`config.mk`:
```
export PLATFORM = ihp-sg13g2
export DESIGN_NAME = subtractor_64_bit_seq
export DESIGN_NICKNAME = d
export VERILOG_FILES = /design/src/rtl/subtractor_64_bit_seq.sv
export SDC_FILE = /design/constraint.sdc
export NUM_CORES = 1
export LEC_CHECK = 0
export CELL_PAD_IN_SITES_DETAIL_PLACEMENT = 1
export CELL_PAD_IN_SITES_GLOBAL_PLACEMENT = 1
export CORE_AREA = 22 22 209 212
export DETAILED_ROUTE_END_ITERATION = 6
export DIE_AREA = 0 0 231 234
export DONT_BUFFER_PORTS = 1
export PLACE_DENSITY_LB_ADDON = 0.12
export RECOVER_POWER = 100
export SKIP_CTS_REPAIR_TIMING = 1
export SKIP_LAST_GASP = 1
export SLEW_MARGIN = 20
export SYNTH_ARGS = -nofsm -noshare
export SYNTH_HDL_FRONTEND = slang
export SYNTH_SLANG_ARGS = --single-unit
```
`constraint.sdc`:
```
create_clock -name clk -period 1.9 [get_ports clk]
set_input_delay 0.38 -clock clk [delete_from_list [all_inputs] [get_ports clk]]
set_output_delay 0.38 -clock clk [all_outputs]
set_load 0.05 [all_outputs]
```
`src/rtl/subtractor_64_bit_seq.sv`:
```
// Slice-serial 64-bit subtractor: D = X - Y, with unsigned borrow and signed overflow flags.
// Latency: NSLICE = 64/SLICE cycles from the start edge to the done pulse; next start accepted in the done cycle.
// Backpressure: none; start is ignored while busy, and results hold until the next operation completes.
module subtractor_64_bit_seq #(
  parameter int SLICE = 8
) (
  input  logic        clk,
  input  logic        rst_n,
  input  logic        start,
  input  logic [63:0] X,
  input  logic [63:0] Y,
  output logic        busy,
  output logic        done,
  output logic [63:0] D,
  output logic        borrow,
  output logic        ovf
);

  localparam int NSLICE = 64 / SLICE;
  localparam int CW     = (NSLICE > 1) ? $clog2(NSLICE) : 1;
  localparam logic [CW-1:0] LAST_CNT = CW'(NSLICE - 1);

  typedef enum logic [1:0] {
    S_IDLE = 2'd0,
    S_RUN  = 2'd1,
    S_DONE = 2'd2
  } state_t;

  state_t        state_q, state_d;
  logic [CW-1:0] cnt_q, cnt_d;
  logic [63:0]   x_q, x_d;
  logic [63:0]   y_q, y_d;
  logic          carry_q, carry_d;
  logic [63:0]   d_q, d_d;
  logic          borrow_q, borrow_d;
  logic          ovf_q, ovf_d;

  logic          accept_c;
  logic          last_c;
  logic [5:0]    base_c;
  logic [SLICE-1:0] xs_c, ys_c;
  logic [SLICE:0]   sum_c;

  // One slice of X + ~Y + carry; the slice base is counter * SLICE.
  always_comb begin
    base_c   = 6'(cnt_q) * 6'(SLICE);
    xs_c     = x_q[base_c +: SLICE];
    ys_c     = y_q[base_c +: SLICE];
    sum_c    = {1'b0, xs_c} + {1'b0, ~ys_c} + {{SLICE{1'b0}}, carry_q};
    last_c   = (cnt_q == LAST_CNT);
    accept_c = start && (state_q != S_RUN);
  end

  // Next-state logic: DONE lasts one cycle unless a new start chains straight into RUN.
  always_comb begin
    state_d = state_q;
    case (state_q)
      S_IDLE:  if (start) state_d = S_RUN;
      S_RUN:   if (last_c) state_d = S_DONE;
      S_DONE:  state_d = start ? S_RUN : S_IDLE;
      default: state_d = S_IDLE;
    endcase
  end

  // Datapath next values: latch operands on accept, otherwise ripple one slice per RUN cycle.
  always_comb begin
    x_d      = x_q;
    y_d      = y_q;
    carry_d  = carry_q;
    cnt_d    = cnt_q;
    d_d      = d_q;
    borrow_d = borrow_q;
    ovf_d    = ovf_q;
    if (accept_c) begin
      x_d     = X;
      y_d     = Y;
      carry_d = 1'b1;
      cnt_d   = '0;
    end else if (state_q == S_RUN) begin
      d_d[base_c +: SLICE] = sum_c[SLICE-1:0];
      carry_d = sum_c[SLICE];
      cnt_d   = cnt_q + CW'(1);
      if (last_c) begin
        // Carry out of X + ~Y + 1 is the inverted borrow; the top slice's MSB is bit 63.
        borrow_d = ~sum_c[SLICE];
        ovf_d    = (x_q[63] ^ y_q[63]) & (sum_c[SLICE-1] ^ x_q[63]);
      end
    end
  end

  // State and datapath registers; reset discards any operation in flight.
  always_ff @(posedge clk or negedge rst_n) begin
    if (!rst_n) begin
      state_q  <= S_IDLE;
      cnt_q    <= '0;
      x_q      <= '0;
      y_q      <= '0;
      carry_q  <= 1'b0;
      d_q      <= '0;
      borrow_q <= 1'b0;
      ovf_q    <= 1'b0;
    end else begin
      state_q  <= state_d;
      cnt_q    <= cnt_d;
      x_q      <= x_d;
      y_q      <= y_d;
      carry_q  <= carry_d;
      d_q      <= d_d;
      borrow_q <= borrow_d;
      ovf_q    <= ovf_d;
    end
  end

  // Handshake outputs decode directly from the state register.
  always_comb begin
    busy   = (state_q == S_RUN);
    done   = (state_q == S_DONE);
    D      = d_q;
    borrow = borrow_q;
    ovf    = ovf_q;
  end

endmodule
```
==> summary.txt, run 1 <==
Status
  • Outcome: finished, violations left
  • Failing checks: fanout limit, setup timing

Setup path
  • Reg2Reg Launch Point: cnt_q[0]$_DFFE_PN0P_
  • Critical Path Sink Type: register
  • Kind of critical path: reg -> reg
  • Worst Setup SP: cnt_q[0]$_DFFE_PN0P_
  • CP Data Arrival Time: 2.40 ns
  • CP max FO: 8
  • Crit start category: register
  • Required @ worst endpoint: 2.15 ns

Synth
  • Yosys synthesis warning count: 1
  • Ys flop type: dfrbpq_1
  • Synth unique cells: 30
  • Sequential-to-total area share from yosys stat: 0.606
  • FF+latch count, synth: 200
  • Yosys top cell area share: 0.606
  • Ranking of synthesized cells by area: dfrbpq_1 61%, mux2_1 18%, mux4_1 6.6%, a21oi_1 3.1%, nor2_1 2.8%
  • Area leader, netlist: dfrbpq_1
  • Mapped Area: 16200 µm²
  • Mean Syn Cell Area: 25.0 µm²
  • Net Count, Synth: 776
  • Post-synthesis instance total: 645

Clock network
  • Clock transition at the registers of the reported paths: 0.03 ns
  • CTS tree: done
  • Clock root cell: buf_8
  • # H-tree levels: 5
  • CTS Buf Count: 49
  • Clk buf depth: 3
  • # clock sinks: 200
  • Worst skew pair latency: 0.38 ns

Worst hold path
  • Hold_sp: Y[26]
  • HP Class: in -> reg

Final layout
  • Commonest non-fill, non-tap cell in the layout: dfrbpq_1
  • Layout area overhead: 14.8%
  • Fin area: 18500 µm²
  • Layout cell share with drive strength beyond 1: 0.109
  • Most frequent cells in the layout: 199 x dfrbpq_1, 164 x mux2_1, 104 x buf_1
  • Antenna Cells: 0
  • Nets: 916
  • Post-route insts no fill: 792

STA
  • Final setup vio count: 35
  • Final Max Tran Viols: 0
  • Slack of the critical path: -0.252 ns
  • Max-fanout violation count: 1
  • Final Skew: 0.0168 ns
  • Final Hold Fails: 0
  • Post-route setup TNS: -4.96 ns
  • RSZ-0062 raised after global routing: yes
  • Slew @ Worst Pin: 0.487 ns
  • Minimum clock period: 2.15 ns
  • Period utilisation layout: 1.13
  • Fmax: 465 MHz
  • Slew HR: 0.806

Floorplan
  • Die H: 234 µm
  • Core Rows: 50
  • Initial Util: 0.458
  • Die W: 231 µm
  • IO Count: 199
  • TAP cells: 0
  • Die area: 54100 µm²
  • Core area: 35300 µm²

GRT
  • Metal2 GRT Util: 0.200
  • Gr busiest metal: Metal2
  • Initial antenna violation count: 0
  • Total track usage: 0.0818
  • Vias in the first global route: 6100
  • Global-route wire length before repair: 49200 µm
  • Largest net degree at the start of global routing: 201
  • Metal3 Usage GRT: 0.135
  • GR Metal4 Demand/Resource: 0
  • Grt total ovfl: 0

Placed design
  • IO Port Bufs: 0
  • Placed Area: 16900 µm²
  • GPL Wtd Cong: 0.580
  • Placed Cells: 725
  • Hpwl dp: 25600 µm

Drt
  • Via count: 5435
  • Antenna Nets Post-Route: 0
  • Drt first-iter violations: 282
  • Drt wl/cell: 42.3 µm
  • DRT Pass-1 Iters: 4
  • Final WL: 33500 µm
  • DRC violations left: 0
  • Vias per cell: 6.86

Job
  • Max-cap violations: 0
==> state kept, by name (all words and copies together), names as in the netlist <==
name,flops
D,64
borrow,1
carry_q,1
cnt_q,3
ovf,1
state_q,2
x_q,64
y_q,64
==> cell families after synthesis <==
kind of cell	Yosys count	share of synthesized area
muxes	192	0.250
AOI/OAI and AO/OA	75	0.0441
DFF	200	0.606
buffers and inverters	48	0.0277
xor gates and xnor gates	12	0.0108
and+or+nand+nor	118	0.0608
==> per-stage QoR <==
step | utilization | setup WS, ns | hold WS (ns)
3_3_place_gp | 0.478 | -0.170 | 0.308
5_1_grt | 0.525 | -0.373 | 0.0607
4_1_cts | 0.522 | -0.334 | 0.102
6_report | 0.525 | -0.252 | 0.125
2_1_floorplan | - | -0.0699 | 0.297
3_5_place_dp | 0.478 | -0.299 | 0.311
==> Yosys cell counts (3+ instances only) <==
| library cell | count |
|---|---|
| buf_8 | 3 |
| dfrbpq_1 | 200 |
| xnor2_1 | 10 |
| nor2_1 | 63 |
| and2_1 | 6 |
| inv_1 | 7 |
| nor3_1 | 3 |
| or2_1 | 4 |
| buf_2 | 6 |
| o21ai_1 | 10 |
| buf_1 | 29 |
| mux2_1 | 164 |
| a21oi_1 | 56 |
| nand2_1 | 5 |
| a22oi_1 | 4 |
| nor2b_1 | 10 |
| nand2b_1 | 15 |
| mux4_1 | 28 |
| and3_1 | 4 |
==> worst max-delay path, cell delays in order (launching register included) <==
cell,delay [ns]
dfrbpq_2,0.23
buf_8,0.11
mux4_1,0.23
mux2_1,0.15
nor2b_2,0.06
o21ai_1,0.08
o21ai_1,0.17
a221oi_1,0.11
buf_2,0.12
o21ai_1,0.13
buf_2,0.12
a21oi_1,0.08
a221oi_1,0.17
mux2_1,0.22
a21oi_2,0.06
==> path summary, 6_finish.rpt <==
kind	end	slack, ns	depth (start not counted)
max	ovf$_DFFE_PN0P_	-0.25	14
min	y_q[26]$_DFFE_PN0P_	0.12	1
max reg2reg	ovf$_DFFE_PN0P_	-0.25	14
min reg2reg	x_q[47]$_DFFE_PN0P_	0.32	1
max in group asynchronous	D[41]$_DFFE_PN0P_	1.67	0
min in group asynchronous	y_q[24]$_DFFE_PN0P_	0.13	0
==> area by class of cell <==
class | count | area [µm²]
inverters | 7 | 38.1
fillers | 2033 | 16700
clock inverters | 8 | 43.5
multi-input cells | 397 | 5950
flip-flops and latches | 200 | 9800
clock buffers | 50 | 1510
repair buffers | 130 | 1200
==> metal layers <==
metal   routed length, µm  part of all wire  vias to the layer above
Metal5                  0                 0                        -
Metal4                 55            0.0016                        0
Metal3              15600              0.47                       16
Metal2              17800              0.53                     2632
Metal1                  -                 -                     2787
Power of run 1 is not shown: default switching activity piles up to over one toggle a cycle in this logic, so the estimate is an artifact.
==> run 2: changes to the inputs <==
Settings changed: SKIP_CTS_REPAIR_TIMING 1 to unset.
==> summary.txt, run 2 (synthesis gave the netlist of run 1 again) <==
Drt
  • Routed Metal4 length: 248 µm (+350%)
  • DRC violations left: 0 (unchanged)
  • DRT Pass-1 Iters: 4 (unchanged)
  • Drt wl/cell: 42.2 µm (-0.21%)
  • Vias per cell: 6.86 (about the same)
  • Antenna Nets Post-Route: 0 (unchanged)
  • Final WL: 33800 µm (+1.0%)
  • Drt first-iter violations: 323 (+15%)
  • Via count: 5503 (+1.3%)
  • WL Metal2: 17900 µm (+0.45%)
  • Metal3 wire length: 15700 µm (+0.49%)

Placed design
  • IO Port Bufs: 0 (unchanged)
  • GPL Wtd Cong: 0.580 (unchanged)
  • Hpwl dp: 25600 µm (unchanged)

Floorplan
  • Die H: 234 µm (unchanged)
  • Core Rows: 50 (unchanged)
  • Core area: 35300 µm² (unchanged)
  • Die W: 231 µm (unchanged)
  • TAP cells: 0 (unchanged)
  • Die area: 54100 µm² (unchanged)
  • Initial Util: 0.458 (unchanged)
  • IO Count: 199 (unchanged)

Setup path
  • Kind of critical path: reg -> reg
  • FF-to-FF path depth: 15 (+1)
  • CP Data Arrival Time: 2.37 ns (-0.03 ns)
  • Critical Path Sink Type: register
  • CP max FO: 8 (unchanged)
  • Required @ worst endpoint: 2.14 ns (about the same)
  • Crit start category: register

Status
  • Outcome: finished, violations left
  • Failing checks: fanout limit, setup timing

GRT
  • Total track usage: 0.0827 (+0.000872)
  • Largest net degree at the start of global routing: 201 (unchanged)
  • Initial antenna violation count: 0 (unchanged)
  • Vias in the first global route: 6156 (+0.92%)
  • Grt total ovfl: 0 (unchanged)
  • Global-route wire length before repair: 49700 µm (+1.1%)

Clock network
  • # H-tree levels: 5 (unchanged)
  • Hold_buf cts: 0
  • # clock sinks: 200 (unchanged)
  • Worst skew pair latency: 0.38 ns (about the same)
  • CTS Buf Count: 49 (unchanged)
  • Clock root cell: buf_8
  • Clock transition at the registers of the reported paths: 0.03 ns (about the same)
  • Clk buf depth: 3 (unchanged)
  • CTS tree: done

STA
  • Minimum clock period: 2.13 ns (-0.0238 ns)
  • Final Hold Fails: 0 (unchanged)
  • Fin Hold WS: 0.125 ns (+0.0000270 ns)
  • Final Skew: 0.0167 ns (-0.0000495 ns)
  • Fmax: 470 MHz (+1.1%)
  • Slew HR: 0.799 (-0.00637)
  • RSZ-0062 raised after global routing: yes
  • Slew @ Worst Pin: 0.503 ns (+0.0160 ns)
  • Slack of the critical path: -0.228 ns (+0.0238 ns)
  • Max-fanout violation count: 1 (unchanged)
  • Period utilisation layout: 1.12 (-0.0125)
  • Final setup vio count: 43 (+23%)
  • Final Max Tran Viols: 0 (unchanged)

Worst hold path
  • Hold Path Depth: 1 (unchanged)
  • HP Class: in -> reg

Final layout
  • Commonest non-fill, non-tap cell in the layout: dfrbpq_1
  • Layout cell share with drive strength beyond 1: 0.130 (+0.0211)
  • Most frequent cells in the layout: 199 x dfrbpq_1, 163 x mux2_1, 112 x buf_1
  • Antenna Cells: 0 (unchanged)
  • Nets: 926 (+1.1%)
  • Layout area overhead: 15.9%

Job
  • Max-cap violations: 0 (unchanged)
[run 2: final timing paths]
path / startpoint / end / slack [ns]
max: cnt_q[0]$_DFFE_PN0P_ / D[39]$_DFFE_PN0P_ / -0.23
min: Y[26] / y_q[26]$_DFFE_PN0P_ / 0.12
max reg2reg: cnt_q[0]$_DFFE_PN0P_ / D[39]$_DFFE_PN0P_ / -0.23
min reg2reg: x_q[47]$_DFFE_PN0P_ / x_q[47]$_DFFE_PN0P_ / 0.32
max in group asynchronous: rst_n / D[41]$_DFFE_PN0P_ / 1.68
min in group asynchronous: rst_n / y_q[24]$_DFFE_PN0P_ / 0.13
[run 2: critical path, cell delays in order (launching register included)]
cell and delay (ns):
dfrbpq_2 0.22, buf_8 0.10, mux2_1 0.17, mux4_1 0.20, o21ai_1 0.08, buf_2 0.13, nand2_2 0.05, o21ai_1 0.07
a221oi_1 0.11, buf_2 0.11, o21ai_1 0.13, buf_2 0.12, a21oi_2 0.06, a221oi_1 0.16, buf_4 0.20, a21oi_1 0.08
[run 2: stage by stage]
stage	std cells	util	cell area [µm²]	setup slack, ns	setup TNS, ns
after floorplan	645	-	16200	-0.0699	-0.0699
after global placement	725	0.478	16900	-0.170	-2.29
after detailed placement	725	0.478	16900	-0.299	-5.03
after CTS	800	0.526	18600	-0.205	-4.88
after global routing	802	0.531	18700	-0.346	-10.16
final	802	0.531	18700	-0.228	-5.24
[run 2: cell type report]
| class | instances | area (µm²) |
|---|---|---|
| inverter | 7 | 38.1 |
| multi-input combinational | 397 | 6030 |
| fill | 2020 | 16600 |
| clock buffer | 50 | 1510 |
| timing repair buffer | 140 | 1310 |
| clock inverter | 8 | 43.5 |
| sequential | 200 | 9800 |
[run 2: per-layer routing]
layer   track usage  share of wire  up-vias
Metal4            0         0.0073        0
Metal3        0.135           0.46       33
Metal1            -              -     2811
Metal2        0.203           0.53     2659
Metal5            0              0        -
[run 2: timing repair]
action	4_1_cts	5_1_grt
endpoints found under the hold margin	0	0
setup endpoints to repair	35	52
gates resized for setup	9	27
setup buffers	17	3
pin swaps	8	12
Power of run 2 is left out for the same reason.
